### src/rtl/sram_bus_if.sv
// Core-side request/response bus for the SRAM controller.
//
// Handshake: the master raises bus_req with bus_we/bus_word/bus_addr/bus_wdata
// stable. A request is accepted on the rising edge where bus_req && bus_ready.
// All request fields are sampled on that edge only. bus_req is ignored while
// bus_ready is low. Completion is a single-cycle bus_ack. bus_err qualifies
// bus_ack. bus_rdata holds the most recent completed read result.
interface sram_bus_if;
  logic        bus_req;
  logic        bus_ready;
  logic        bus_we;
  logic        bus_word;
  logic [15:0] bus_addr;
  logic [15:0] bus_wdata;
  logic        bus_ack;
  logic        bus_err;
  logic [15:0] bus_rdata;

  modport master (
    output bus_req, bus_we, bus_word, bus_addr, bus_wdata,
    input  bus_ready, bus_ack, bus_err, bus_rdata
  );

  modport slave (
    input  bus_req, bus_we, bus_word, bus_addr, bus_wdata,
    output bus_ready, bus_ack, bus_err, bus_rdata
  );
endinterface

### src/rtl/sram_bus_ctrl.sv
// Bus-side controller in front of a byte-wide synchronous SRAM.
// It splits 16-bit accesses into two byte cycles, low byte first.
// SRAM read data arrives one cycle after the select, so each read byte is
// captured in the state that follows its SRAM cycle.
// Out-of-window and wrapping word accesses complete with bus_err and never
// touch the SRAM.
// dbg_state exposes the FSM state encoding.
module sram_bus_ctrl #(
  parameter int MEM_AW = 15
) (
  input  logic              clk,
  input  logic              sys_rst_n,
  sram_bus_if.slave         bus,
  output logic [MEM_AW-1:0] mem_addr,
  output logic              sram_cs,
  output logic              we_pin,
  output logic [7:0]        mem_wdata,
  input  logic [7:0]        mem_rdata,
  output logic [2:0]        dbg_state
);

  typedef enum logic [2:0] {
    S_IDLE = 3'd0,
    S_LO   = 3'd1,
    S_HI   = 3'd2,
    S_CAP  = 3'd3,
    S_RESP = 3'd4
  } state_t;

  state_t              state_q, state_d;
  logic                we_q, we_d;
  logic                word_q, word_d;
  logic                err_q, err_d;
  logic [MEM_AW-1:0]   addr_q, addr_d;
  logic [15:0]         wdata_q, wdata_d;
  logic [15:0]         rdata_q, rdata_d;

  logic                addr_hi_err;
  logic                wrap_err;
  logic                acc_err;
  logic [MEM_AW-1:0]   addr_inc;

  // Request validation: any address bit above the window is an error. A word
  // on the last byte would need to wrap, and that is rejected too.
  always_comb begin
    addr_hi_err = |(bus.bus_addr >> MEM_AW);
    wrap_err    = bus.bus_word & (&bus.bus_addr[MEM_AW-1:0]);
    acc_err     = addr_hi_err | wrap_err;
    addr_inc    = addr_q + {{(MEM_AW-1){1'b0}}, 1'b1};
  end

  // Next-state and register updates for the transaction sequencer
  always_comb begin
    state_d = state_q;
    we_d    = we_q;
    word_d  = word_q;
    err_d   = err_q;
    addr_d  = addr_q;
    wdata_d = wdata_q;
    rdata_d = rdata_q;
    case (state_q)
      S_IDLE: begin
        if (bus.bus_req) begin
          we_d    = bus.bus_we;
          word_d  = bus.bus_word;
          addr_d  = bus.bus_addr[MEM_AW-1:0];
          wdata_d = bus.bus_wdata;
          err_d   = acc_err;
          state_d = acc_err ? S_RESP : S_LO;
        end
      end
      S_LO: begin
        state_d = word_q ? S_HI : S_CAP;
      end
      S_HI: begin
        // mem_rdata here is the low byte read during LO.
        if (!we_q) begin
          rdata_d[7:0] = mem_rdata;
        end
        state_d = S_CAP;
      end
      S_CAP: begin
        // mem_rdata here is the byte from the last SRAM cycle.
        if (!we_q) begin
          if (word_q) begin
            rdata_d = {mem_rdata, rdata_q[7:0]};
          end else begin
            rdata_d = {8'h00, mem_rdata};
          end
        end
        state_d = S_RESP;
      end
      S_RESP: begin
        state_d = S_IDLE;
      end
      default: begin
        state_d = S_IDLE;
      end
    endcase
  end

  // State and latched request registers. An asynchronous reset aborts any
  // transaction in flight.
  always_ff @(posedge clk or negedge sys_rst_n) begin
    if (!sys_rst_n) begin
      state_q <= S_IDLE;
      we_q    <= 1'b0;
      word_q  <= 1'b0;
      err_q   <= 1'b0;
      addr_q  <= '0;
      wdata_q <= '0;
      rdata_q <= '0;
    end else begin
      state_q <= state_d;
      we_q    <= we_d;
      word_q  <= word_d;
      err_q   <= err_d;
      addr_q  <= addr_d;
      wdata_q <= wdata_d;
      rdata_q <= rdata_d;
    end
  end

  // Bus-side outputs and SRAM pins, decoded from state and the latched fields.
  // Pins are zero outside LO/HI.
  always_comb begin
    bus.bus_ready = (state_q == S_IDLE);
    bus.bus_ack   = (state_q == S_RESP);
    bus.bus_err   = (state_q == S_RESP) & err_q;
    bus.bus_rdata = rdata_q;
    sram_cs       = 1'b0;
    we_pin        = 1'b0;
    mem_addr      = '0;
    mem_wdata     = 8'h00;
    case (state_q)
      S_LO: begin
        sram_cs   = 1'b1;
        we_pin    = we_q;
        mem_addr  = addr_q;
        mem_wdata = wdata_q[7:0];
      end
      S_HI: begin
        sram_cs   = 1'b1;
        we_pin    = we_q;
        mem_addr  = addr_inc;
        mem_wdata = wdata_q[15:8];
      end
      default: begin
        sram_cs = 1'b0;
      end
    endcase
    dbg_state = state_q;
  end

endmodule

### src/flat_wrapper.sv
// flat-port wrapper written by rule: the top's interface ports become plain ports
module sram_bus_ctrl_flat 
#(
  parameter int MEM_AW = 15
)
  (clk, sys_rst_n, mem_addr, sram_cs, we_pin, mem_wdata, mem_rdata, dbg_state, bus_bus_req, bus_bus_we, bus_bus_word, bus_bus_addr, bus_bus_wdata, bus_bus_ready, bus_bus_ack, bus_bus_err, bus_bus_rdata);
  sram_bus_if bus_i ();
  input  logic clk;
  input  logic sys_rst_n;
  output logic [MEM_AW-1:0] mem_addr;
  output logic sram_cs;
  output logic we_pin;
  output logic [7:0] mem_wdata;
  input  logic [7:0] mem_rdata;
  output logic [2:0] dbg_state;
  input wire logic [$bits(bus_i.bus_req)-1:0] bus_bus_req;
  input wire logic [$bits(bus_i.bus_we)-1:0] bus_bus_we;
  input wire logic [$bits(bus_i.bus_word)-1:0] bus_bus_word;
  input wire logic [$bits(bus_i.bus_addr)-1:0] bus_bus_addr;
  input wire logic [$bits(bus_i.bus_wdata)-1:0] bus_bus_wdata;
  output wire logic [$bits(bus_i.bus_ready)-1:0] bus_bus_ready;
  output wire logic [$bits(bus_i.bus_ack)-1:0] bus_bus_ack;
  output wire logic [$bits(bus_i.bus_err)-1:0] bus_bus_err;
  output wire logic [$bits(bus_i.bus_rdata)-1:0] bus_bus_rdata;
  assign bus_i.bus_req = bus_bus_req;
  assign bus_i.bus_we = bus_bus_we;
  assign bus_i.bus_word = bus_bus_word;
  assign bus_i.bus_addr = bus_bus_addr;
  assign bus_i.bus_wdata = bus_bus_wdata;
  assign bus_bus_ready = bus_i.bus_ready;
  assign bus_bus_ack = bus_i.bus_ack;
  assign bus_bus_err = bus_i.bus_err;
  assign bus_bus_rdata = bus_i.bus_rdata;
  sram_bus_ctrl #(.MEM_AW(MEM_AW)) u_core (.clk(clk), .sys_rst_n(sys_rst_n), .bus(bus_i), .mem_addr(mem_addr), .sram_cs(sram_cs), .we_pin(we_pin), .mem_wdata(mem_wdata), .mem_rdata(mem_rdata), .dbg_state(dbg_state));
endmodule
### config.mk
export PLATFORM = asap7
export DESIGN_NAME = sram_bus_ctrl_flat
export DESIGN_NICKNAME = d
export VERILOG_FILES = /design/src/rtl/sram_bus_if.sv /design/src/rtl/sram_bus_ctrl.sv /design/src/flat_wrapper.sv
export SDC_FILE = /design/constraint.sdc
export NUM_CORES = 1
export LEC_CHECK = 0
export BUFFER_PORTS_ARGS = -buffer_cell BUFx2_ASAP7_75t_R
export CAP_MARGIN = 20
export CORE_MARGIN = 1
export CORE_UTILIZATION = 50
export CORNER = BC
export DETAILED_ROUTE_END_ITERATION = 12
export PLACE_DENSITY = 0.77
export SLEW_MARGIN = 25
export SYNTH_ARGS = -nofsm -noshare
export SYNTH_HDL_FRONTEND = slang
export SYNTH_SLANG_ARGS = --single-unit
### constraint.sdc
# times in ps, capacitances in fF
create_clock -name clk -period 200 [get_ports clk]
set_input_delay 20 -clock clk [delete_from_list [all_inputs] [get_ports clk]]
set_output_delay 20 -clock clk [all_outputs]
set_load 0.5 [all_outputs]
==> results, run 1 <==
- The die outline height is ~11 um.
- The residual DRC count is 0.
- The XOR/XNOR share of the synthesized area is 0%.
- After detailed routing, the average wire length per cell comes to between 1.5 and 2 um.
- The final hold violation count is 0.
- On the critical path, the stage with the largest delay is an instance of DFFASRHQNx1_ASAP7_75t_R.
- The clock slew seen by the registers of the worst setup and hold paths is around 33 ps.
- The number of top-level pins is slightly above 90.
- The cell area that synthesis handed to floorplanning was approximately 42 sq um.
- Summing over every cut layer, the via total after detailed routing is 3,840.
- Setup violations remaining at the end of the flow were counted as 26.
- Setup slack on the critical path of the routed design comes to -37.21 ps.
- The H-tree depth reported by CTS is 2.
- In this run, CTS created clock tree buffers numbering 5.
- TritonCTS built the clock tree.
- The number of antenna diodes in the final layout is 0.
- The leftover overflow at the end of global routing is 0.
- The clock reaches the later pin of the worst-skew pair after approximately 43 ps.
- For the pin with the worst max-slew slack, the measured transition is ~83 ps.
- The largest stage delay on the critical path is 60 ps.
- The floorplan step set the die width to about 11 um.
- The area of the core region is just over 80 sq um.
- For this run, the post-layout net count is slightly below 600.
- The setup TNS is -723.3 ps.
- The total number of placement rows is 33.
- Traced cell by cell, the critical path runs through INVx3 > OR3x2 > BUFx12f > OR4x1 > OAI21x1 > BUFx3.
- Synthesis produced a netlist whose cell count is between 200 and 300.
- Data on the critical path arrives at its endpoint at between 200 and 250 ps.
- The aggregate routed wire length is 1.088 mm.
- The tree is rooted in a BUFx2_ASAP7_75t_R.
- In the final layout, the multi-input gates occupy 18.56 sq um.
- The fraction of the cycle the final worst path needs is 118.6%.
- The final setup skew is between 4 and 5 ps.
- The starting density of the core is around half.
- The number of buffer and inverter stages on the critical path is 3.
- The detailed router finished its first iteration with ~140 violations.
- The max capacitance violation total is 0.
- Global routing used 10.69% of the available tracks.
- The number of buffers inserted by port buffering is ~90.
- The count of state elements after synthesis is 53.
- The number of global-route vias before repair is about 3,600.
- The floorplan die area is approximately 120 sq um.
- Entering global routing, the biggest net connects between 40 and 50 pins.
- Relative to the synthesized area, the layout overhead comes to 51.47%.
- The layout has 362 filler cells.
- A synthesized cell averages approximately 0.14 sq um.
- The number of max-slew violations in the final report came to 0.
- The first global-routing pass estimated 1.705 mm of wire.
- Setup repair after global routing could not meet its margin everywhere.
- The leading cell type in the layout, fill and taps excluded is BUFx2_ASAP7_75t_R.
- The global placer's final weighted congestion is 0.5234.
- The critical path is of the register to primary output type.
- The endpoint required time on the critical path is roughly 180 ps.
- Counting distinct cell types in the post-synthesis netlist gives 31.
- The routed design could run at a clock period as short as roughly 240 ps.
- Dividing the detail-routed via count by the number of cells gives around 6.3.
- Summing the areas of all compound-gate instances in the mapped netlist gives between 20% and 30% of the synthesized area.
- For this design the ratio of total power to cell area is about 42,000 nW/um^2.
- The remaining max-slew budget at the tightest pin is between 70% and 80%.
- In the layout the commonest cells are BUFx2_ASAP7_75t_R (157), BUFx3_ASAP7_75t_R (57), AO21x1_ASAP7_75t_R (53), DFFASRHQNx1_ASAP7_75t_R (53), TIEHIx1_ASAP7_75t_R (53).
- The highest attainable clock frequency is ~4200 MHz.
- The cell type group with the largest total delay on the critical path is simple AND/OR/NAND/NOR gates.
- The analysis attributes to cell leakage a power of 31.90 nW.
- The launching element type of the critical path is a register.
- The total area of sequential cells is between 20 and 25 sq um.
- After synthesis, flip-flops and latches occupy about half of the total area.
- No sink is reached through more buffers than the 2 on the longest clock path.
- The post-synthesis share of cell area spent on full adders, half adders and majority gates is 0%.
- The critical path endpoint category is a primary output.
- The checks that failed: setup timing.
- For this run, the detailed router's first-pass iteration total came to 3.
- After Yosys synthesis, and, or, nand and nor cells account for around 19% of the synthesized area.
- The number of clock sinks is 53.
- The maximum fanout along the worst path is 6.
- After legalization and detailed placement, the total HPWL measured 695.4 um.
- For this run, the number of Yosys warnings is 1.
- The worst-case IR drop observed on VDD is a little over 10 mV.
- The run finished, with violations left.
- After synthesis, the largest family of logic cells by area is compound AO/OA/AOI/OAI gates.
- The worst hold-check path type is primary input to register.
- The final cell count without fillers is around 610.
- The number of cells after detailed placement is between 500 and 600.
- The share of cells above drive strength 1 is roughly 47%.
- The residual antenna-violating net count after detailed routing is 0.
-- worst register-to-register path: cells and delay by family, from the launching register on --
family / cells / stage delay [ps]
compound gates: 1 / 28
buf+inv: 3 / 63
flops: 1 / 60
simple gates: 1 / 31
-- cells by family after synthesis --
| family | count (synthesis) |
|---|---|
| DFF | 53 |
| AOI/OAI and AO/OA | 98 |
| and+or+nand+nor | 86 |
| other | 1 |
| buffers and inverters | 50 |
-- metal layers --
layer	share of wire [%]	vias up	wire (um)	track usage, %
M1	-	1448	-	-
M2	32	2026	345	22.28
M3	51	310	553	22.42
M4	13	56	136	3.984
M5	4.8	0	52	3.528
M6	0	0	0	0
M7	0	-	0	0
-- repair_timing --
action / in CTS / in global routing
setup buffers: 10 / 3
gates cloned: 5 / 0
setup endpoints to repair: 25 / 38
pin swaps: 18 / 13
gates resized for setup: 39 / 11
hold buffers: 81 / 3
hold endpoints to repair: 60 / 3
-- registers in the layout, indices dropped and copies added (netlist names) --
name and cells:
u_core.err_q 1, u_core.word_q 1, u_core.wdata_q 16, u_core.we_q 1, u_core.dbg_state 3, u_core.bus.bus_rdata 16
u_core.addr_q 15
-- synthesized netlist by cell type, drive strengths merged --
library cell / count / area share [%]
AND2: 2 / 0.42
AND3: 6 / 1.3
AND4: 6 / 1.5
AND5: 2 / 0.56
AO21: 53 / 11
AO22: 8 / 2.5
AO221: 1 / 0.35
AOI21: 5 / 1.4
AOI211: 1 / 0.42
BUF: 22 / 4.7
DFFASRHQN: 53 / 48
INV: 28 / 3.1
NAND2: 5 / 1.1
NOR2: 43 / 9.1
NOR3: 1 / 0.39
OA21: 10 / 2.5
OA211: 1 / 0.28
OAI21: 11 / 3.1
OAI22: 8 / 2.8
OR2: 5 / 1.1
OR3: 6 / 1.3
OR4: 6 / 1.5
OR5: 4 / 1.1
TIEHI: 1 / 0.11
-- layout make-up --
type	instances	area share, %
clock buffer	7	1.066
clock inverter	1	0.1621
timing repair buffer	221	28.56
sequential	53	31.92
tap	66	3.058
inverter	28	2.062
multi-input combinational	184	29.49
tie	53	3.683
-- metrics by stage --
| step | power [mW] | setup WS [ps] | hold slack (ps) | cell area, sq um | util (%) |
|---|---|---|---|---|---|
| 4_1_cts | 2.590 | -34.54 | 0.2752 | 62.02 | 76.73 |
| 6_report | 2.650 | -37.21 | 3.308 | 62.94 | 77.87 |
| 5_1_grt | 2.737 | -42.75 | 1.052 | 62.94 | 77.87 |
| 3_3_place_gp | 2.172 | 13.70 | 24.54 | 53.13 | 65.73 |
| 3_5_place_dp | 2.187 | 11.71 | 24.61 | 53.13 | 65.73 |
| 2_1_floorplan | 1.801 | 8.608 | 3.097 | 43.83 | - |
-- where the power goes --
part / internal (mW) / switching [mW] / leakage, nW / total, mW
clock network: 0.0795 / 0.131 / 0.571 / 0.210
logic: 0.892 / 0.720 / 25.3 / 1.61
registers: 0.673 / 0.154 / 6.00 / 0.827
total: 1.65 / 1.00 / 31.9 / 2.65
-- path summary, 6_finish.rpt --
kind                       slack (ps)                       end                startpoint  depth (start not counted)
min                                 3         u_core.addr_q[10]          bus_bus_addr[10]                          3
min reg2reg                        49  u_core.bus.bus_rdata[13]  u_core.bus.bus_rdata[13]                          2
max reg2reg                         6        u_core.wdata_q[14]       u_core.dbg_state[2]                          5
min in group asynchronous           4   u_core.bus.bus_rdata[2]                 sys_rst_n                          4
max                               -37              mem_addr[11]       u_core.dbg_state[2]                          6
max in group asynchronous         160  u_core.bus.bus_rdata[13]                 sys_rst_n                          4
No activity file was read; power rests on OpenSTA's default activity.
==> inputs of run 2 (changes only) <==
Settings changed: PLACE_DENSITY 0.77 to unset, PLACE_DENSITY_LB_ADDON set to 0.12.
==> results, run 2 (same netlist as run 1, synthesis figures left out) <==
- The cell at the root of the clock tree is BUFx2_ASAP7_75t_R (unchanged).
- The worst hold-check path type is primary input to async pin (was primary input to register).
- The area of placed instances came to 52.95 sq um (was 53.13 sq um).
- Violated checks: setup timing (unchanged).
- The power per cell area was 41,330 nW/um^2 (was 42,100 nW/um^2).
- The leading cell type in the layout, fill and taps excluded is BUFx2_ASAP7_75t_R (unchanged).
- The clock insertion delay at the later pin of the skew report came to 44 ps (was 43 ps).
- The total area of sequential cells is 20.09 sq um (unchanged).
- The routed length on M3 came to 513 um (was 553 um).
- The proportion of power drawn by combinational gates is 61.3% (was 60.9%).
- Highest-count cells in the layout ignoring fill and taps: BUFx2_ASAP7_75t_R (159), AO21x1_ASAP7_75t_R (53), BUFx3_ASAP7_75t_R (53), DFFASRHQNx1_ASAP7_75t_R (53), TIEHIx1_ASAP7_75t_R (53) (was BUFx2_ASAP7_75t_R (157), BUFx3_ASAP7_75t_R (57), AO21x1_ASAP7_75t_R (53), DFFASRHQNx1_ASAP7_75t_R (53), TIEHIx1_ASAP7_75t_R (53)).
- The number of clock sinks is 53 (unchanged).
- The part of the power in registers came to 31.8% (was 31.2%).
- The starting DRC count in detailed routing is 127 (was 142).
- The number of cells after detailed placement is 501 (was 503).
- The diode insertion count for antenna repair was 0 (unchanged).
- The floorplan die area was 123.6 sq um (unchanged).
- The half-perimeter wire length of the detailed placement result is 664.8 um (was 695.4 um).
- The internal power contribution is 1.595 mW (was 1.645 mW).
- The endpoint required time on the critical path is 180 ps (about the same).
- The signed area change from the synthesized netlist to the final layout is 50.42% (was 51.47%).
- The global-route wire length before repair is 1.630 mm (was 1.705 mm).
- The number of buffers created by CTS was 5 (unchanged).
- The clock period minus worst slack is 235.8 ps (was 237.2 ps).
- The die outline height is 11.12 um (unchanged).
- The net switching component of the power is 987.7 uW (was 1.005 mW).
- The max capacitance violation total was 0 (unchanged).
- The area of the multi-input gates is 18.34 sq um (was 18.56 sq um).
- The number of max-slew violations in the final report is 0 (unchanged).
- The sum of M4 wire segment lengths after detailed routing is 109 um (was 136 um).
- The mean routed wirelength per cell is 1.631 um (was 1.775 um).
- The vias per cell came to 6.132 (was 6.264).
- The H-tree depth reported by CTS is 2 (unchanged).
- Status: finished with violations (unchanged).
- The total iterations of the first detailed-routing run is 2 (was 3).
- The post-route worst setup slack is -35.79 ps (was -37.21 ps).
- The endpoint arrival time on the critical path came to 216 ps (was 217 ps).
- The static power due to leakage is 31.54 nW (was 31.90 nW).
- The leftover overflow at the end of global routing was 0 (unchanged).
- The peak supply drop is 13.21 mV (was 10.32 mV).
- The clock slew seen by the registers of the worst setup and hold paths came to 34 ps (was 33 ps).
- The aggregate routed wire length was 998 um (was 1.088 mm).
- The top layer reached by signal wires is M5 (unchanged).
- Setup repair after global routing missed its margin: true (unchanged).
- The pin count of the biggest net entering global routing came to 54 (was 43).
- The switching share of power came to 38.24% (was 37.91%).
- The maximum buffer depth of the clock tree is 2 (unchanged).
- The number of filler cells placed in the layout is 415 (was 362).
- The global placer's final weighted congestion is 0.5099 (was 0.5234).
- The M2 layer wirelength in the final routing is 337 um (was 345 um).
- The total number of placement rows is 33 (unchanged).
- The post-placement setup slack came to 4.901 ps (was 11.71 ps).
- The share of cells above drive strength 1 is 46.70% (was 46.98%).
- The final cell count without fillers is 612 (was 613).
- The highest attainable clock frequency is 4241 MHz (was 4216 MHz).
- The setup TNS is -597.0 ps (was -723.3 ps).
- The number of global-route vias before repair is 3,516 (was 3,628).
- The type of the setup path with the least slack is register to primary output (unchanged).
- The area of the core region came to 80.83 sq um (unchanged).
- The remaining max-slew budget at the tightest pin is 69.51% (was 73.91%).
- The final setup skew is 5.304 ps (was 4.302 ps).
- The number of top-level pins is 92 (unchanged).
- The portion of total power attributed to the clock network is 7.0% (was 7.9%).
- The slew of the pin with the lowest slew margin is 97.56 ps (was 83.47 ps).
- The residual DRC count is 0 (unchanged).
- The clock tree from TritonCTS was built (unchanged).
- The number of buffers inserted by port buffering is 91 (unchanged).
- The worst reg-to-reg setup slack is 3 ps (was 6 ps).
- The critical path endpoint category is a primary output (unchanged).
- The worst slack on hold paths is 2.571 ps (was 3.308 ps).
- The final hold violation count is 0 (unchanged).
- The fraction of the cycle the final worst path needs is 117.9% (was 118.6%).
- The number of setup violations in the final report is 24 (was 26).
- The total number of nets in the final design is 590 (was 591).
- The vias after detailed routing is 3,753 (was 3,840).
- The die outline width is 11.12 um (unchanged).
- The starting density of the core is 51.41% (unchanged).
- The launching element type of the critical path is a register (unchanged).
- The total global-route track usage was 10.03% (was 10.69%).
- The post-route cell area is 62.50 sq um (was 62.94 sq um).
- The maximum fanout along the worst path is 3 (was 6).
- The residual antenna-violating net count after detailed routing was 0 (unchanged).
[run 2: changes by cell type in the layout (fill, tap and decap cells not counted), moves of 2 or more]
cell                before  now
BUFx3_ASAP7_75t_R       57   53
AND3x4_ASAP7_75t_R       2    0
AND3x1_ASAP7_75t_R       4    6
BUFx2_ASAP7_75t_R      157  159
INVx4_ASAP7_75t_R        0    2
[run 2: what timing repair did]
item / 4_1_cts / 5_1_grt
hold buffers: 83 / 1
pin swaps: 19 / 10
setup buffers: 13 / 3
gates cloned: 3 / 0
resized for setup: 43 / 4
setup endpoints to repair: 25 / 27
endpoints found under the hold margin: 102 / 1
[run 2: layout make-up]
cell class,instances,share of cell area [%]
sequential,53,32.14
multi-input combinational,184,29.34
timing repair buffer,220,28.67
tie,53,3.709
tap,66,3.079
inverter,28,2.076
clock buffer,6,0.6998
clock inverter,2,0.2799
[run 2: worst max-delay path, stage by stage, from the launching register on]
cell and delay [ps]:
DFFASRHQNx1_ASAP7_75t_R 48, OR5x1_ASAP7_75t_R 40, OR4x1_ASAP7_75t_R 34, OR4x1_ASAP7_75t_R 30, OAI21x1_ASAP7_75t_R 7, BUFx3_ASAP7_75t_R 13
[run 2: metal layers]
metal | vias to the layer above | GRT usage (%)
M1 | 1446 | -
M2 | 2005 | 21.51
M3 | 251 | 21.54
M4 | 51 | 3.331
M5 | 0 | 2.374
M6 | 0 | 0
M7 | - | 0
[run 2: path summary, 6_finish.rpt]
kind	start	to	depth (start not counted)
setup / recovery	u_core.addr_q[4]	mem_addr[11]	5
hold / removal	sys_rst_n	u_core.addr_q[7]	4
setup reg to reg	u_core.dbg_state[0]	u_core.wdata_q[7]	6
hold reg to reg	u_core.bus.bus_rdata[14]	u_core.bus.bus_rdata[14]	2
max in group asynchronous	sys_rst_n	u_core.err_q	4
min in group clk	bus_bus_req	u_core.dbg_state[2]	3
[run 2: stage by stage]
step,power (mW),util (%)
CTS,2.556,76.79
finish,2.583,77.33
global placement,2.164,65.51
floorplan,1.801,-
detailed placement,2.178,65.51
global route,2.677,77.33
[run 2: power groups by stage]
stage          registers (mW)  clock network (mW)  logic (mW)
3_3_place_gp            0.833                   0        1.33
4_1_cts                 0.821               0.182        1.55
3_5_place_dp            0.836                   0        1.34
6_report                0.820               0.181        1.58
2_1_floorplan           0.853                   0       0.948
5_1_grt                 0.831               0.193        1.65
==> inputs of run 3 (changes only) <==
Settings changed: SKIP_CTS_REPAIR_TIMING set to 1.
==> results, run 3 (same netlist as run 1, synthesis figures left out) <==
- Status: finished with violations (unchanged).
- Violated checks: setup timing (unchanged).
- The global-route wire length before repair is 1.380 mm (was 1.630 mm).
- The die outline width is 11.12 um (unchanged).
- The total power after layout is 2.609 mW (was 2.583 mW).
- The pin count of the biggest net entering global routing is 54 (unchanged).
- The number of buffers inserted by port buffering is 91 (unchanged).
- The die outline height is 11.12 um (unchanged).
- The mean routed wirelength per cell is 1.654 um (was 1.631 um).
- The max capacitance violation total is 0 (unchanged).
- The maximum buffer depth of the clock tree is 2 (unchanged).
- The floorplan die area came to 123.6 sq um (unchanged).
- The number of top-level pins is 92 (unchanged).
- The switching share of power was 38.27% (was 38.24%).
- The number of clock sinks is 53 (unchanged).
- The final setup skew was 5.399 ps (was 5.304 ps).
- The clock slew seen by the registers of the worst setup and hold paths is 34 ps (about the same).
- The share of cells above drive strength 1 was 47.45% (was 46.70%).
- The clock period minus worst slack is 242.1 ps (was 235.8 ps).
- The H-tree depth reported by CTS came to 2 (unchanged).
- The leftover overflow at the end of global routing was 0 (unchanged).
- The area of the multi-input gates is 18.52 sq um (was 18.34 sq um).
- The cell at the root of the clock tree is BUFx2_ASAP7_75t_R (unchanged).
- The setup TNS is -652.9 ps (was -597.0 ps).
- The slew of the pin with the lowest slew margin is 105.7 ps (was 97.56 ps).
- The starting DRC count in detailed routing is 68 (was 127).
- The type of the setup path with the least slack is register to primary output (unchanged).
- The highest attainable clock frequency is 4130 MHz (was 4241 MHz).
- The number of filler cells placed in the layout was 410 (was 415).
- The beginning of the worst register-to-register path was u_core.dbg_state[1] (was u_core.dbg_state[0]).
- The endpoint arrival time on the critical path came to 222 ps (was 216 ps).
- The total area of sequential cells is 20.09 sq um (unchanged).
- The static power due to leakage is 31.64 nW (was 31.54 nW).
- The remaining max-slew budget at the tightest pin was 66.96% (was 69.51%).
- The worst reg-to-reg setup slack is 6 ps (was 3 ps).
- The clock insertion delay at the later pin of the skew report is 44 ps (about the same).
- The number of cells after detailed placement is 501 (unchanged).
- The final cell count without fillers came to 616 (was 612).
- The endpoint required time on the critical path is 180 ps (about the same).
- The vias per cell is 6.187 (was 6.132).
- The portion of total power attributed to the clock network is 7.0% (about the same).
- The utilization of the core after routing is 77.65% (was 77.33%).
- The worst hold-check path type is primary input to async pin (unchanged).
- The peak supply drop was 11.99 mV (was 13.21 mV).
- The fraction of the cycle the final worst path needs is 121.1% (was 117.9%).
- The half-perimeter wire length of the detailed placement result was 664.8 um (unchanged).
- Highest-count cells in the layout ignoring fill and taps: BUFx2_ASAP7_75t_R (159), BUFx3_ASAP7_75t_R (61), AO21x1_ASAP7_75t_R (53), DFFASRHQNx1_ASAP7_75t_R (53), TIEHIx1_ASAP7_75t_R (53) (was BUFx2_ASAP7_75t_R (159), AO21x1_ASAP7_75t_R (53), BUFx3_ASAP7_75t_R (53), DFFASRHQNx1_ASAP7_75t_R (53), TIEHIx1_ASAP7_75t_R (53)).
- The proportion of power drawn by combinational gates was 61.5% (was 61.3%).
- The part of the power in registers is 31.5% (was 31.8%).
- The critical path endpoint category is a primary output (unchanged).
- The final hold violation count is 0 (unchanged).
- The diode insertion count for antenna repair is 0 (unchanged).
- The power per cell area is 41,560 nW/um^2 (was 41,330 nW/um^2).
- The capture point of the worst reg-to-reg path is u_core.addr_q[5] (was u_core.wdata_q[7]).
- The residual DRC count is 0 (unchanged).
- Setup repair after global routing missed its margin: true (unchanged).
- The launching element type of the critical path is a register (unchanged).
- The aggregate routed wire length is 1.019 mm (was 998 um).
- The internal power contribution is 1.610 mW (was 1.595 mW).
- The total iterations of the first detailed-routing run was 3 (was 2).
- The post-route worst setup slack came to -42.15 ps (was -35.79 ps).
- The vias after detailed routing was 3,811 (was 3,753).
- The maximum fanout along the worst path is 4 (was 3).
- The clock tree from TritonCTS is built (unchanged).
- The global placer's final weighted congestion was 0.5099 (unchanged).
- The number of setup violations in the final report was 25 (was 24).
- The number of buffers created by CTS is 5 (unchanged).
- The number of max-slew violations in the final report came to 0 (unchanged).
- The total number of placement rows is 33 (unchanged).
- The starting density of the core is 51.41% (unchanged).
- The signed area change from the synthesized netlist to the final layout is 51.05% (was 50.42%).
- The leading cell type in the layout, fill and taps excluded is BUFx2_ASAP7_75t_R (unchanged).
- The total number of nets in the final design is 594 (was 590).
- The area of the core region is 80.83 sq um (unchanged).
- The depth of the worst register-to-register path is 5 (was 6).
- The net switching component of the power came to 998.2 uW (was 987.7 uW).
- The total global-route track usage is 8.520% (was 10.03%).
- The number of global-route vias before repair is 3,014 (was 3,516).
- The residual antenna-violating net count after detailed routing is 0 (unchanged).
==> run 3: critical path: stages, from the launching register on <==
cell	delay [ps]
DFFASRHQNx1_ASAP7_75t_R	55
OR5x1_ASAP7_75t_R	39
BUFx3_ASAP7_75t_R	20
OR2x2_ASAP7_75t_R	20
AO21x1_ASAP7_75t_R	16
OA21x2_ASAP7_75t_R	16
BUFx3_ASAP7_75t_R	12
==> run 3: how the worst max path moves through the flow <==
stage | start | endpoint | slack, ps | cells past startpoint
after floorplan | u_core.addr_q[5] | mem_addr[11] | 9 | 4
after global placement | u_core.addr_q[4] | mem_addr[11] | 8 | 6
after detailed placement | u_core.addr_q[0] | mem_addr[11] | 5 | 5
after CTS | u_core.addr_q[0] | mem_addr[11] | -48 | 5
after global routing | u_core.addr_q[3] | mem_addr[8] | -47 | 6
final | u_core.addr_q[3] | mem_addr[8] | -42 | 6
==> run 3: final cells by class <==
cell class                 count  area share, %
multi-input combinational    184          29.50
sequential                    53          32.01
timing repair buffer         224          28.69
clock buffer                   6         0.6969
tie                           53          3.693
clock inverter                 2         0.2787
inverter                      28          2.067
tap                           66          3.066
==> run 3: power by group through the flow <==
stage / registers, mW / clock network [mW] / logic (mW)
3_3_place_gp: 0.833 / 0 / 1.33
5_1_grt: 0.832 / 0.193 / 1.68
3_5_place_dp: 0.836 / 0 / 1.34
4_1_cts: 0.824 / 0.182 / 1.35
6_report: 0.822 / 0.181 / 1.61
2_1_floorplan: 0.853 / 0 / 0.948
==> run 3: layer usage <==
| layer | global-route usage (%) | routed length [um] |
|---|---|---|
| M2 | 18.65 | 326 |
| M3 | 17.03 | 535 |
| M4 | 3.364 | 124 |
| M5 | 2.748 | 33 |
| M6 | 0 | 0 |
| M7 | 0 | 0 |
==> run 3: metrics by stage <==
step	setup slack, ps	instance area, sq um	hold slack, ps
after floorplan	8.608	43.83	3.097
after global placement	7.508	52.95	34.67
after detailed placement	4.901	52.95	34.84
after CTS	-48.00	53.57	-15.79
after global routing	-47.01	62.77	2.234
final	-42.15	62.77	1.661
